`config.mk`:
```
export PLATFORM = ihp-sg13g2
export DESIGN_NAME = axi4lite_master
export DESIGN_NICKNAME = d
export VERILOG_FILES = /design/src/rtl/axi4lite_master_pkg.sv /design/src/rtl/axi4lite_watchdog.sv /design/src/rtl/axi4lite_master.sv
export SDC_FILE = /design/constraint.sdc
export NUM_CORES = 1
export LEC_CHECK = 0
export ABC_AREA = 1
export BUFFER_PORTS_ARGS = -buffer_cell sg13g2_buf_4
export CAP_MARGIN = 20
export CORE_MARGIN = 20
export CORE_UTILIZATION = 45
export CTS_CLUSTER_SIZE = 8
export DETAILED_ROUTE_END_ITERATION = 10
export PLACE_DENSITY = 0.75
export SYNTH_ARGS = -nofsm -noshare
export SYNTH_HDL_FRONTEND = slang
export SYNTH_SLANG_ARGS = --single-unit
```
`constraint.sdc`:
```
create_clock -name AXI_ACLK -period 1.8 [get_ports AXI_ACLK]
set_input_delay 0.09 -clock AXI_ACLK [delete_from_list [all_inputs] [get_ports AXI_ACLK]]
set_output_delay 0.09 -clock AXI_ACLK [all_outputs]
set_load 0.01 [all_outputs]
```
`src/rtl/axi4lite_master_pkg.sv`:
```
// rtl/axi4lite_master_pkg.sv - shared AXI4-Lite response codes and master FSM states
package axi4lite_master_pkg;

    // AXI response encodings
    localparam logic [1:0] RESP_OKAY   = 2'b00;
    localparam logic [1:0] RESP_EXOKAY = 2'b01;
    localparam logic [1:0] RESP_SLVERR = 2'b10;
    localparam logic [1:0] RESP_DECERR = 2'b11;

    // Code reported on the command side when the watchdog aborts a transaction
    localparam logic [1:0] RESP_TIMEOUT = 2'b11;

    typedef enum logic [1:0] {
        ST_IDLE  = 2'd0,
        ST_WRITE = 2'd1,
        ST_READ  = 2'd2,
        ST_RESP  = 2'd3
    } state_t;

endpackage

```
`src/rtl/axi4lite_watchdog.sv`:
```
// rtl/axi4lite_watchdog.sv - loadable down-counter flagging a stalled transaction
module axi4lite_watchdog #(
    parameter int unsigned TIMEOUT_CYCLES = 255
) (
    input  logic clk,
    input  logic rst_n,
    input  logic clear,
    input  logic enable,
    output logic expired
);

    localparam int unsigned CW = (TIMEOUT_CYCLES > 1) ? $clog2(TIMEOUT_CYCLES) : 1;
    // Loading N-1 makes expiry fire in the N-th enabled cycle, so the owner can
    // react on that edge and present its result in cycle N+1.
    localparam logic [CW-1:0] LOAD = CW'((TIMEOUT_CYCLES == 0) ? 0 : TIMEOUT_CYCLES - 1);

    logic [CW-1:0] count;

    // Reload on clear, otherwise count down while enabled and hold at zero
    always_ff @(posedge clk or negedge rst_n) begin
        if (!rst_n) begin
            count <= '0;
        end else if (clear) begin
            count <= LOAD;
        end else if (enable && (count != '0)) begin
            count <= count - CW'(1);
        end
    end

    // A zero TIMEOUT_CYCLES disables the watchdog entirely
    assign expired = (TIMEOUT_CYCLES != 0) && enable && (count == '0);

endmodule

```
`src/rtl/axi4lite_master.sv`:
```
// rtl/axi4lite_master.sv - single-outstanding AXI4-Lite initiator driven by a command/response stream
module axi4lite_master
    import axi4lite_master_pkg::*;
#(
    parameter int unsigned AXI_AWIDTH     = 4,
    parameter int unsigned AXI_DWIDTH     = 32,
    parameter int unsigned TIMEOUT_CYCLES = 255
) (
    input  logic                    AXI_ACLK,
    input  logic                    AXI_ARESETN,

    input  logic                    CMD_VALID,
    output logic                    CMD_READY,
    input  logic                    CMD_WRITE,
    input  logic [AXI_AWIDTH-1:0]   CMD_ADDR,
    input  logic [AXI_DWIDTH-1:0]   CMD_WDATA,
    input  logic [AXI_DWIDTH/8-1:0] CMD_WSTRB,

    output logic                    RSP_VALID,
    input  logic                    RSP_READY,
    output logic [AXI_DWIDTH-1:0]   RSP_RDATA,
    output logic [1:0]              RSP_RESP,
    output logic                    RSP_TIMEOUT,

    output logic [AXI_AWIDTH-1:0]   AXI_AWADDR,
    output logic                    AXI_AWVALID,
    input  logic                    AXI_AWREADY,
    output logic [AXI_DWIDTH-1:0]   AXI_WDATA,
    output logic [AXI_DWIDTH/8-1:0] AXI_WSTRB,
    output logic                    AXI_WVALID,
    input  logic                    AXI_WREADY,
    input  logic [1:0]              AXI_BRESP,
    input  logic                    AXI_BVALID,
    output logic                    AXI_BREADY,
    output logic [AXI_AWIDTH-1:0]   AXI_ARADDR,
    output logic                    AXI_ARVALID,
    input  logic                    AXI_ARREADY,
    input  logic [AXI_DWIDTH-1:0]   AXI_RDATA,
    input  logic [1:0]              AXI_RRESP,
    input  logic                    AXI_RVALID,
    output logic                    AXI_RREADY
);

    state_t state;
    logic   cmd_accept;
    logic   wd_enable;
    logic   wd_expired;
    logic   b_hs;
    logic   r_hs;

    assign cmd_accept = (state == ST_IDLE) && CMD_VALID && CMD_READY;
    assign wd_enable  = (state == ST_WRITE) || (state == ST_READ);
    assign b_hs       = AXI_BVALID && AXI_BREADY;
    assign r_hs       = AXI_RVALID && AXI_RREADY;

    axi4lite_watchdog #(
        .TIMEOUT_CYCLES (TIMEOUT_CYCLES)
    ) u_watchdog (
        .clk     (AXI_ACLK),
        .rst_n   (AXI_ARESETN),
        .clear   (cmd_accept),
        .enable  (wd_enable),
        .expired (wd_expired)
    );

    // Transaction FSM; every interface output is a register driven from here
    always_ff @(posedge AXI_ACLK or negedge AXI_ARESETN) begin
        if (!AXI_ARESETN) begin
            state       <= ST_IDLE;
            CMD_READY   <= 1'b0;
            RSP_VALID   <= 1'b0;
            RSP_RDATA   <= '0;
            RSP_RESP    <= RESP_OKAY;
            RSP_TIMEOUT <= 1'b0;
            AXI_AWADDR  <= '0;
            AXI_AWVALID <= 1'b0;
            AXI_WDATA   <= '0;
            AXI_WSTRB   <= '0;
            AXI_WVALID  <= 1'b0;
            AXI_BREADY  <= 1'b0;
            AXI_ARADDR  <= '0;
            AXI_ARVALID <= 1'b0;
            AXI_RREADY  <= 1'b0;
        end else begin
            case (state)
                ST_IDLE: begin
                    if (cmd_accept) begin
                        CMD_READY <= 1'b0;
                        // Response-side ready goes up with the address so a
                        // responder waiting on ready can never deadlock us.
                        if (CMD_WRITE) begin
                            AXI_AWADDR  <= CMD_ADDR;
                            AXI_WDATA   <= CMD_WDATA;
                            AXI_WSTRB   <= CMD_WSTRB;
                            AXI_AWVALID <= 1'b1;
                            AXI_WVALID  <= 1'b1;
                            AXI_BREADY  <= 1'b1;
                            state       <= ST_WRITE;
                        end else begin
                            AXI_ARADDR  <= CMD_ADDR;
                            AXI_ARVALID <= 1'b1;
                            AXI_RREADY  <= 1'b1;
                            state       <= ST_READ;
                        end
                    end else begin
                        CMD_READY <= 1'b1;
                    end
                end

                ST_WRITE: begin
                    // A real response wins over a watchdog expiring on the same edge
                    if (b_hs) begin
                        AXI_AWVALID <= 1'b0;
                        AXI_WVALID  <= 1'b0;
                        AXI_BREADY  <= 1'b0;
                        RSP_VALID   <= 1'b1;
                        RSP_RDATA   <= '0;
                        RSP_RESP    <= AXI_BRESP;
                        RSP_TIMEOUT <= 1'b0;
                        state       <= ST_RESP;
                    end else if (wd_expired) begin
                        AXI_AWVALID <= 1'b0;
                        AXI_WVALID  <= 1'b0;
                        AXI_BREADY  <= 1'b0;
                        RSP_VALID   <= 1'b1;
                        RSP_RDATA   <= '0;
                        RSP_RESP    <= RESP_TIMEOUT;
                        RSP_TIMEOUT <= 1'b1;
                        state       <= ST_RESP;
                    end else begin
                        if (AXI_AWREADY) AXI_AWVALID <= 1'b0;
                        if (AXI_WREADY)  AXI_WVALID  <= 1'b0;
                    end
                end

                ST_READ: begin
                    if (r_hs) begin
                        AXI_ARVALID <= 1'b0;
                        AXI_RREADY  <= 1'b0;
                        RSP_VALID   <= 1'b1;
                        RSP_RDATA   <= AXI_RDATA;
                        RSP_RESP    <= AXI_RRESP;
                        RSP_TIMEOUT <= 1'b0;
                        state       <= ST_RESP;
                    end else if (wd_expired) begin
                        AXI_ARVALID <= 1'b0;
                        AXI_RREADY  <= 1'b0;
                        RSP_VALID   <= 1'b1;
                        RSP_RDATA   <= '0;
                        RSP_RESP    <= RESP_TIMEOUT;
                        RSP_TIMEOUT <= 1'b1;
                        state       <= ST_RESP;
                    end else if (AXI_ARREADY) begin
                        AXI_ARVALID <= 1'b0;
                    end
                end

                ST_RESP: begin
                    // Response fields hold until consumed; the next command is
                    // offered only from the following cycle.
                    if (RSP_READY) begin
                        RSP_VALID <= 1'b0;
                        CMD_READY <= 1'b1;
                        state     <= ST_IDLE;
                    end
                end

                default: begin
                    state <= ST_IDLE;
                end
            endcase
        end
    end

endmodule

```
After elaboration in Yosys (flattened, before gate mapping). Index checks and enable logic that the tools add are counted.

Flip-flop bits (word level): 96. Bits of input ports: 86.

Add/subtract/negate cells: 1. Equal/unequal tests: 12. Muxes and demuxes: 50. Bitwise logic cells: 1. Reductions and logical operators: 26.

Operator list (count): 32-bit two-way mux (3); 32-bit one-hot mux with 2 select lines (1); 1-bit two-way mux (25); 4-bit AND reduction (5); 2-bit two-way mux (9); 8-bit two-way mux (2); 1-bit one-hot mux with 2 select lines (7); 4-bit by 3-bit inequality test with 1-bit output, second input constant (3); 2-bit nonzero test (5); 8-bit zero test (1); 2-bit inequality test, second input constant (4); 2-bit one-hot mux with 4 select lines (1); 8-bit nonzero test (1); 8-bit by 1-bit subtractor with 8-bit output, second input constant (1); 1-bit logical AND (6); 3-bit by 2-bit inequality test with 1-bit output, second input constant (2); 2-bit AND reduction (3); 3-bit AND reduction (2); 2-bit equality test, second input constant (2); 2-bit one-hot mux with 2 select lines (1); 1-bit one-hot mux with 3 select lines (1); 3-bit nonzero test (1); 2-bit by 1-bit equality test with 1-bit output, second input constant (1); 2-bit zero test (1); 2 further kinds (2).

Logic depth before layout (Yosys ltp). Gate-level depths: netlist of the first run.

Depth in word-level cells: 6. Mapped depth: 10. Gate-level depth less buffers: 8.

Hierarchy. Synthesis of the first run repeated with hierarchy kept, for this count alone.

Cell total of the unflattened synthesis: 472. Area, all modules: 7967.0 µm².

Modules (own cells, without submodules): axi4lite_master (instances 1, cells an instance 413, area each 7145.1 µm²); axi4lite_watchdog (instances 1, cells an instance 59, area each 821.9 µm²).

Least setup slack after synthesis of the first run. No wires, ideal clock.

Kind: reg-to-reg. From: reg state[0]. To: reg AXI_WDATA[11]. Arrival time: 971 ps. Data required time: 1678 ps. Setup slack: 708 ps. Stages on the path, launching flop included: 10. Path buffers: 3. Period minus slack after synthesis: 1092 ps. Cell sequence: dfrbpq_1 buf_8 nor2_2 inv_2 nor2_2 inv_2 nor2_2 buf_8 buf_8 mux2_1.

Word-level cells in the longest chain between the ends: 4.

RTL lines: from (decl) (RTL line axi4lite_master.sv:44) `state_t state;`; from (signal assigned) (RTL line axi4lite_master.sv:69) `state <= ST_IDLE;`; from (signal assigned) (RTL line axi4lite_master.sv:98) `state <= ST_WRITE;`; from (signal assigned) (RTL line axi4lite_master.sv:103) `state <= ST_READ;`; 2-bit zero test * (RTL line axi4lite_master.sv:51, axi4lite_master.sv:85); 1-bit logical AND (2 in a row) (RTL line axi4lite_master.sv:51) `assign cmd_accept = (state == ST_IDLE) && CMD_VALID && CMD_READY;`; 3-bit AND reduction (no source line) *; to (signal assigned) (RTL line axi4lite_master.sv:77) `AXI_WDATA <= '0;`; to (signal assigned) (RTL line axi4lite_master.sv:93) `AXI_WDATA <= CMD_WDATA;`; to (decl) (RTL line axi4lite_master.sv:28) `output logic [AXI_DWIDTH-1:0] AXI_WDATA,`.

Every way passes the cells marked *; elsewhere a longest branch is shown, timed or not. A chain may end at the register's enable or synchronous reset.

Worst setup path after layout of the first run.
From: reg state[1]. To: reg RSP_RDATA[3].

Word-level cells in the longest chain between the ends: 6. Elaborated cells between the ends (all ways): 9.

RTL lines: 2-bit by 1-bit equality test with 1-bit output or 2-bit equality test (tied branches) (RTL line axi4lite_master.sv:52, axi4lite_master.sv:85); 1-bit logical OR (RTL line axi4lite_master.sv:52) `assign wd_enable = (state == ST_WRITE) || (state == ST_READ);`; 1-bit logical AND (RTL line axi4lite_watchdog.sv:31) `assign expired = (TIMEOUT_CYCLES != 0) && enable && (count == '0);`; 32-bit two-way mux; 32-bit two-way mux (on tied branches); 32-bit one-hot mux with 2 select lines (RTL line axi4lite_master.sv:85) `case (state)`; to (signal assigned) (RTL line axi4lite_master.sv:72) `RSP_RDATA <= '0;`; to (signal assigned) (RTL line axi4lite_master.sv:117) `RSP_RDATA <= '0;`; to (signal assigned) (RTL line axi4lite_master.sv:126) `RSP_RDATA <= '0;`; to (decl) (RTL line axi4lite_master.sv:21) `output logic [AXI_DWIDTH-1:0] RSP_RDATA,`.

Several ways; a longest one is shown, not always the timed one.

==> results.toml, run 1 <==
[sta]
min_period_ns = 1.47
drv_fanout = 1
finalMaxSlewViolations = 0
fin_skew_ns = 0.00496
setup_viol = 0
fin_crit_sh = 0.818
hold_viol_final = 0
rsz0062_at_grt = "false"
worst_slew_pin_slew_ns = 0.248
slew_headroom = 0.901
max_freq_ghz = 0.679
tns_ns = 0

[yosys]
synth.cell_area_um2 = 7290
ys.flop_type = "dfrbpq_1"
yosysMostFrequentCell = "dfrbpq_1"
yosys_warnings = 1
synth_common_cells = "96 x dfrbpq_1, 58 x nand2_1, 55 x inv_1"
yosys.area.top_type = "dfrbpq_1"
synth.area.top_cells = "dfrbpq_1 64%, mux2_1 9.0%, o21ai_1 5.8%"
synth_cell_types = 24
ys_seq_elements = 96
synth_area_per_cell_um2 = 19.6
syn_inst = 372
synth.yosys.seq_area_share = 0.645
syn_nets = 458
synth_top_area_frac = 0.645

[worst_setup_path]
r2r_cells = 9
critical_path_required_ns = 1.98
cp-end-kind = "flop"
crit_arrival_ns = 1.65
crit_path_max_fanout = 8
reg2reg_setup_slack_ns = 0.33
worstSetupPathType = "flop to flop"
reg2reg_to = "RSP_RDATA[3]"
startpoint = "state[1]"
r2r_start = "state[1]"
critPathLaunchType = "flop"

[grt]
grt_pass1_wl_um = 28000
grt_pass1_vias = 3732
grt.total_usage = 0.0896
grt_start_max_net_pins = 17
overflow = 0
antenna_found_initial = 0

[detailed_routing]
ant_nets = 0
wl_per_cell_um = 28.2
drc_errors = 0
drtIter0Drc = 118
wl_metal2_um = 10100
drt_wl_total_um = 18700
vias_per_cell = 5.29
vias = 3507
metal4WireLength_um = 172
wl_metal3_um = 8470
firstDrtPassIters = 4

[final_layout]
synthToLayoutAreaGrowth_pct = 58.1
stdcell_count = 663
nets = 751
n_antenna_cell = 0
drive_gt1_frac = 0.306

[hold_path]
whs_endpoint = "state[1]"
hp-start = "RSP_READY"
whs_path_depth = 4
min_path_type = "input pin to flop"

[pwr]
peakVddDrop_mv = 10.5
p_per_area_nw_per_um2 = 727
p_leak_nw = 359

[die]
start_util = 0.476
nWellTaps = 0
dieArea_um2 = 28000
rows = 32
dieWidth_um = 167
die_y_um = 167
ioPinCount = 172
core_area_um2 = 15300

[clocking]
clock_latency_ns = 0.33
cts_tree = "built"
cts_resized = 0
cts.path.max_buffers = 2
cts_setup_buffers = 0
cts-root-buf = "buf_4"
htree_levels = 4
cts_hold_buf = 77
clk_pin_slew_ns = 0.03
numCtsBuffers = 17
clock_sinks = 96

[job]
max_cap_viol_count = 0

[placed_design]
io_buffers = 171
dp_cells = 569
dp_hpwl_um = 13200
place_congestion = 0.595

[outcome]
status = "finished with violations"
violations = "max-fanout violations"
==> layout make-up <==
type,instances,area [µm²]
repair buffers,286,4030
flip-flops and latches,96,4700
multi-input cells,207,2090
inverters,57,314
fillers,603,3800
clock buffers,17,392
==> cell families after synthesis <==
family	share of synthesized area
buf+inv	0.0679
flops	0.645
mux	0.0896
compound gates	0.0784
simple gates	0.119
==> registers in the layout, indices dropped and copies added, names as in the netlist <==
name and cells:
AXI_RREADY 1, state 2, AXI_ARADDR 4, AXI_AWVALID 1, RSP_RESP 2, RSP_RDATA 32, RSP_TIMEOUT 1, AXI_WSTRB 4
AXI_ARVALID 1, AXI_WVALID 1, AXI_WDATA 32, u_watchdog.count 8, RSP_VALID 1, AXI_AWADDR 4, CMD_READY 1, AXI_BREADY 1
==> metrics by stage <==
step                 util  hold slack [ns]  cell area, µm²  total power, mW  setup slack (ns)
floorplan               -            0.187            7290             5.59             0.708
global placement    0.645            0.255            9880             7.02             0.468
detailed placement  0.645            0.257            9880             7.08             0.418
CTS                 0.752          0.00416           11500             8.36             0.357
global route        0.752          0.00644           11500             8.76             0.180
finish              0.752          0.00942           11500             8.38             0.327
==> placed cells by master (no fill, tap or decap), types with 3 or more instances in the layout <==
cell type / synthesis / layout
inv_1: 55 / 55
buf_4: 1 / 172
mux2_1: 36 / 36
dfrbpq_1: 96 / 96
nand3_1: 11 / 11
nand2_1: 58 / 58
a22oi_1: 3 / 3
nand2b_1: 4 / 4
buf_8: 5 / 16
buf_2: 3 / 6
a21oi_1: 11 / 11
nor2_1: 22 / 22
nor2_2: 4 / 4
o21ai_1: 47 / 47
buf_1: 3 / 32
dlygate4sd3_1: 0 / 77
==> worst max-delay path by stage <==
| stage | endpoint | cells after the start |
|---|---|---|
| finish | RSP_RDATA[3] | 9 |
| global route | RSP_RDATA[3] | 9 |
| floorplan | AXI_WDATA[11] | 9 |
| global placement | AXI_WDATA[7] | 9 |
| detailed placement | AXI_WDATA[24] | 9 |
| CTS | RSP_RESP[1] | 7 |
==> critical path, cell delays in order (launching register included) <==
cell and delay [ns]:
dfrbpq_1 0.22, inv_1 0.07, nor2_2 0.05, inv_1 0.05, nand2_1 0.18, nand2_1 0.16, nand2_2 0.15, buf_2 0.13
buf_1 0.15, o21ai_1 0.16
==> routing by layer <==
layer / share of wire / GRT usage
Metal4: 0.0092 / 0
Metal5: 0 / 0
Metal3: 0.45 / 0.141
Metal2: 0.54 / 0.228
==> power breakdown <==
part,internal (mW),switching [mW]
logic,1.51,1.10
registers,4.20,0.392
clock network,0.670,0.502
total,6.38,2.00
(Power assumes the default switching activity.)
==> run 2: changes to the inputs <==
--- a/config.mk
+++ b/config.mk
@@ -12,7 +12,7 @@
 export CORE_UTILIZATION = 45
 export CTS_CLUSTER_SIZE = 8
 export DETAILED_ROUTE_END_ITERATION = 10
-export PLACE_DENSITY = 0.75
+export PLACE_DENSITY = 0.78
 export SYNTH_ARGS = -nofsm -noshare
 export SYNTH_HDL_FRONTEND = slang
 export SYNTH_SLANG_ARGS = --single-unit
==> constraint.sdc (replaced) <==
create_clock -name AXI_ACLK -period 1.2 [get_ports AXI_ACLK]
set_input_delay 0.06 -clock AXI_ACLK [delete_from_list [all_inputs] [get_ports AXI_ACLK]]
set_output_delay 0.06 -clock AXI_ACLK [all_outputs]
set_load 0.01 [all_outputs]
==> run 2 against run 1 <==
The flow still finishes with violations (max-fanout violations). Sequential share of layout area decreased by 1.2 points. Largest power group unchanged. Cell count increased by 3.5%. Non-clock buffer count increased by 23. Count of clock-buffer cells in the layout unchanged. Utilization increased by 2.2 points. Total power increased by 52%. Maximum frequency increased by 32%. Critical path type unchanged. Routed wire length increased by 2.3%. Worst hold slack improved by 0.016 ns.
==> results.toml, run 2 (synthesized netlist as in run 1, its figures left out) <==
[final_layout]
synthToLayoutAreaGrowth_pct = 62.8
final_common_cell = "buf_4"
regArea_um2 = 4710
stdcell_count = 686
multi_input_area_um2 = 2110
drive_gt1_frac = 0.324
fin_util = 0.775
nFillCells = 546
nets = 774
largestRegisters = "AXI_WDATA (32), RSP_RDATA (32), u_watchdog.count (8)"
design_area_um2 = 11900
final_cell_mix = "176 x buf_4, 94 x dfrbpq_1, 80 x dlygate4sd3_1, 55 x nand2_1, 54 x inv_1"
n_antenna_cell = 0

[sta]
setup_viol = 0
min_period_ns = 1.11
max_freq_ghz = 0.898
finalMaxSlewViolations = 0
hold_viol_final = 0
drv_fanout = 1
fin_skew_ns = 0.00326
worst_slack_ns = 0.0869
worst_slew_pin_slew_ns = 0.241
tns_ns = 0
fin_crit_sh = 0.928
slew_headroom = 0.904

[worst_setup_path]
reg2reg_setup_slack_ns = 0.09
startpoint = "state[0]"
r2r_start = "state[0]"
crit_arrival_ns = 1.33
worstSetupPathType = "flop to flop"
reg2reg_to = "AXI_WDATA[27]"
critical_path_required_ns = 1.41
crit_path_max_fanout = 8
critPathLaunchType = "flop"
cp-end-kind = "flop"
crit_end = "AXI_WDATA[27]"
r2r_cells = 8

[placed_design]
dp_hpwl_um = 13900
io_buffers = 171
place_congestion = 0.602
dp_slack_ns = -0.0334
placed_area_um2 = 10000
dp_cells = 582

[pwr]
peakVddDrop_mv = 20.9
p_per_area_nw_per_um2 = 1070
p_leak_nw = 354

[grt]
antenna_found_initial = 0
grt_pass1_wl_um = 29100
grt.total_usage = 0.0934
grt_use_metal3 = 0.145
grtUsagemetal4 = 0.000479
busiest_layer = "Metal2"
use_metal2 = 0.239
overflow = 0
grt_pass1_vias = 3886
grt_start_max_net_pins = 17

[clocking]
cts.path.max_buffers = 2
htree_levels = 4
clk_pin_slew_ns = 0.04
clock_latency_ns = 0.33
clock_sinks = 96
numCtsBuffers = 17
cts-root-buf = "buf_4"
cts_tree = "built"

[die]
dieWidth_um = 167
nWellTaps = 0
core_area_um2 = 15300
ioPinCount = 172
rows = 32
die_y_um = 167
dieArea_um2 = 28000
start_util = 0.476

[detailed_routing]
drtIter0Drc = 173
wl_per_cell_um = 27.9
firstDrtPassIters = 4
ant_nets = 0
vias_per_cell = 5.34
vias = 3662
drt_wl_total_um = 19100
drc_errors = 0

[outcome]
violations = "max-fanout violations"
status = "finished with violations"

[hold_path]
min_path_type = "input pin to flop"

[job]
max_cap_viol_count = 0
[run 2: cell count changes in the layout (fill, tap and decap cells not counted), sizes merged]
cell	previous run	this run
dlygate4sd3	77	80
buf	226	246
[run 2: repair_timing]
item                                    4_1_cts  5_1_grt
hold endpoints to repair                     84        0
endpoints found under the setup margin       23       73
hold buffers                                 80        0
pin swaps                                     0        4
resized for setup                             4       18
setup buffers                                 0        7
[run 2: final cells by class]
class                   count  share of cell area
flip-flops and latches     96               0.396
clock buffers              17              0.0330
repair buffers            309               0.366
inverters                  57              0.0266
multi-input cells         207               0.178
[run 2: critical path, stage by stage (launching register included)]
cell	delay, ns
dfrbpq_2	0.20
nor2_2	0.09
inv_2	0.05
nor2_2	0.06
inv_2	0.06
nor2_2	0.13
buf_8	0.12
buf_4	0.11
mux2_1	0.17
[run 2: per-stage QoR]
stage,power (mW),hold slack (ns)
detailed placement,10.7,0.231
CTS,12.6,0.00565
floorplan,8.38,0.157
global route,13.3,0.0182
finish,12.7,0.0253
global placement,10.6,0.225
[run 2: worst min path at each step]
stage / to / start / cells past startpoint
final: AXI_ARVALID / AXI_ARREADY / 4
after global routing: RSP_RDATA[18] / AXI_ARESETN / 2
after CTS: AXI_ARVALID / AXI_ARREADY / 4
after detailed placement: RSP_RDATA[25] / AXI_RDATA[25] / 3
after global placement: RSP_RDATA[14] / AXI_RDATA[14] / 3
after floorplan: AXI_ARADDR[0] / AXI_ARESETN / 0
[run 2: per-layer routing]
layer	up-vias	wire length (µm)
Metal4	2	388
Metal3	63	8690
Metal5	-	2
Metal2	1697	10000
Metal1	1900	-
[run 2: where the power goes]
part	total (mW)	switching, mW	internal [mW]
combinational	4.10	1.71	2.39
clock	1.75	0.742	1.00
sequential	6.88	0.566	6.31
total	12.7	3.02	9.71
==> run 3: changes to the inputs <==
--- a/config.mk
+++ b/config.mk
@@ -8,11 +8,13 @@
 export ABC_AREA = 1
 export BUFFER_PORTS_ARGS = -buffer_cell sg13g2_buf_4
 export CAP_MARGIN = 20
+export CORE_ASPECT_RATIO = 2
 export CORE_MARGIN = 20
 export CORE_UTILIZATION = 45
 export CTS_CLUSTER_SIZE = 8
 export DETAILED_ROUTE_END_ITERATION = 10
 export PLACE_DENSITY = 0.78
+export SKIP_LAST_GASP = 1
 export SYNTH_ARGS = -nofsm -noshare
 export SYNTH_HDL_FRONTEND = slang
 export SYNTH_SLANG_ARGS = --single-unit
==> run 3 against run 2 <==
Cell count is 0.29% lower. Global-route usage is 1.1 points higher. Non-clock buffer count down 2. Total power up 11%. Setup slack lost 0.13 ns. The flow finishes with violations (max-fanout violations, negative setup slack). Sequential share of layout area shrank 1.1 points. Sequential power increased by 1%.
==> results.toml, run 3 (synthesized netlist as in run 1, its figures left out) <==
[job]
max_cap_viol_count = 0

[detailed_routing]
drtIter0Drc = 227
vias_per_cell = 5.66
drc_errors = 0
wl_metal2_um = 13100
vias = 3870
wl_metal3_um = 7600
firstDrtPassIters = 4
metal4WireLength_um = 894
wl_per_cell_um = 31.6
ant_nets = 0
drt_wl_total_um = 21600

[sta]
setup_viol = 10
worst_slack_ns = -0.0417
worst_slew_pin_slew_ns = 0.226
fin_skew_ns = 0.00572
min_period_ns = 1.24
slew_headroom = 0.910
max_freq_ghz = 0.805
hold_viol_final = 0
finalMaxSlewViolations = 0
rsz0062_at_grt = "true"
fin_crit_sh = 1.03
drv_fanout = 1
fin_hold_ws_ns = 0.0150

[die]
dieArea_um2 = 28600
rows = 46
ioPinCount = 172
nWellTaps = 0
start_util = 0.467
core_area_um2 = 15600
die_y_um = 220
dieWidth_um = 130

[outcome]
status = "finished with violations"
violations = "max-fanout violations, negative setup slack"

[placed_design]
place_congestion = 0.615
dp_slack_ns = -0.000383
io_buffers = 171
dp_hpwl_um = 15000

[final_layout]
final_common_cell = "buf_4"
synthToLayoutAreaGrowth_pct = 67.6
fin_util = 0.783
drive_gt1_frac = 0.336
n_antenna_cell = 0
nets = 772
final_cell_mix = "178 x buf_4, 93 x dfrbpq_1, 79 x dlygate4sd3_1, 54 x inv_1, 53 x nand2_1"
largestRegisters = "AXI_WDATA (32), RSP_RDATA (32), u_watchdog.count (8)"

[clocking]
clock_sinks = 96
numCtsBuffers = 17
cts.path.max_buffers = 2
htree_levels = 4
clock_latency_ns = 0.29
cts-root-buf = "buf_8"
cts_tree = "built"
clk_pin_slew_ns = 0.03

[grt]
grt_start_max_net_pins = 17
antenna_found_initial = 0
grt.total_usage = 0.104
grt_pass1_vias = 3901
overflow = 0
grt_pass1_wl_um = 31600

[worst_setup_path]
worstSetupPathType = "flop to flop"
critPathLaunchType = "flop"
crit_arrival_ns = 1.40
r2r_cells = 9
crit_path_max_fanout = 8
critical_path_required_ns = 1.36
cp-end-kind = "flop"

[hold_path]
whs_path_depth = 3
min_path_type = "input pin to flop"

[pwr]
p_per_area_nw_per_um2 = 1160
peakVddDrop_mv = 13.5
power.total_mw = 14.1
p_leak_nw = 362
run 3: changes by cell type in the layout (fill, tap and decap cells not counted), sizes merged:
cell,delta
buf,-1
dlygate4sd3,-1
run 3: repair_timing:
item / CTS / global route
endpoints found under the hold margin: 83 / 1
pin swaps: 1 / 9
setup endpoints to repair: 9 / 78
setup buffers: 1 / 8
resized for setup: 1 / 26
hold buffers: 78 / 1
run 3: routing by layer:
layer,vias up,GRT usage,share of wire
Metal1,1909,-,-
Metal2,1832,0.313,0.61
Metal3,129,0.127,0.35
Metal4,0,0.00417,0.041
Metal5,-,0,0
run 3: layout make-up:
class	instances	area, µm²
timing repair buffer	307	4320
clock buffer	17	749
inverter	57	319
multi-input combinational	207	2120
fill	537	3390
sequential	96	4710
run 3: stage by stage:
stage	setup TNS [ns]	std cells	instance area (µm²)
2_1_floorplan	0	372	7290
3_3_place_gp	0	579	10000
3_5_place_dp	-0.000383	579	10000
4_1_cts	0	675	12000
5_1_grt	-1.72	684	12200
6_report	-0.142	684	12200
run 3: critical path, stage by stage (launching register included):
cell and delay, ns:
dfrbpq_2 0.21, inv_2 0.04, nor2_2 0.09, nand3_1 0.19
buf_1 0.12, nand2b_2 0.05, nand2_2 0.06, nand2_2 0.11
buf_2 0.14, o21ai_1 0.09
run 3: path summary, 6_finish.rpt:
check                              startpoint             to  slack (ns)
worst max-delay path                 state[1]   RSP_RDATA[6]       -0.04
worst min-delay path             AXI_BRESP[1]    RSP_RESP[1]        0.01
worst max register to register       state[1]   RSP_RDATA[6]       -0.04
worst min register to register  AXI_ARADDR[0]  AXI_ARADDR[0]        0.29
max in group asynchronous         AXI_ARESETN  RSP_RDATA[26]        0.38
min in group asynchronous         AXI_ARESETN       state[0]        0.37
run 3: where the power goes:
group	total [mW]	internal, mW	switching (mW)
sequential	6.95	6.32	0.621
clock	2.91	1.99	0.923
combinational	4.28	2.40	1.87
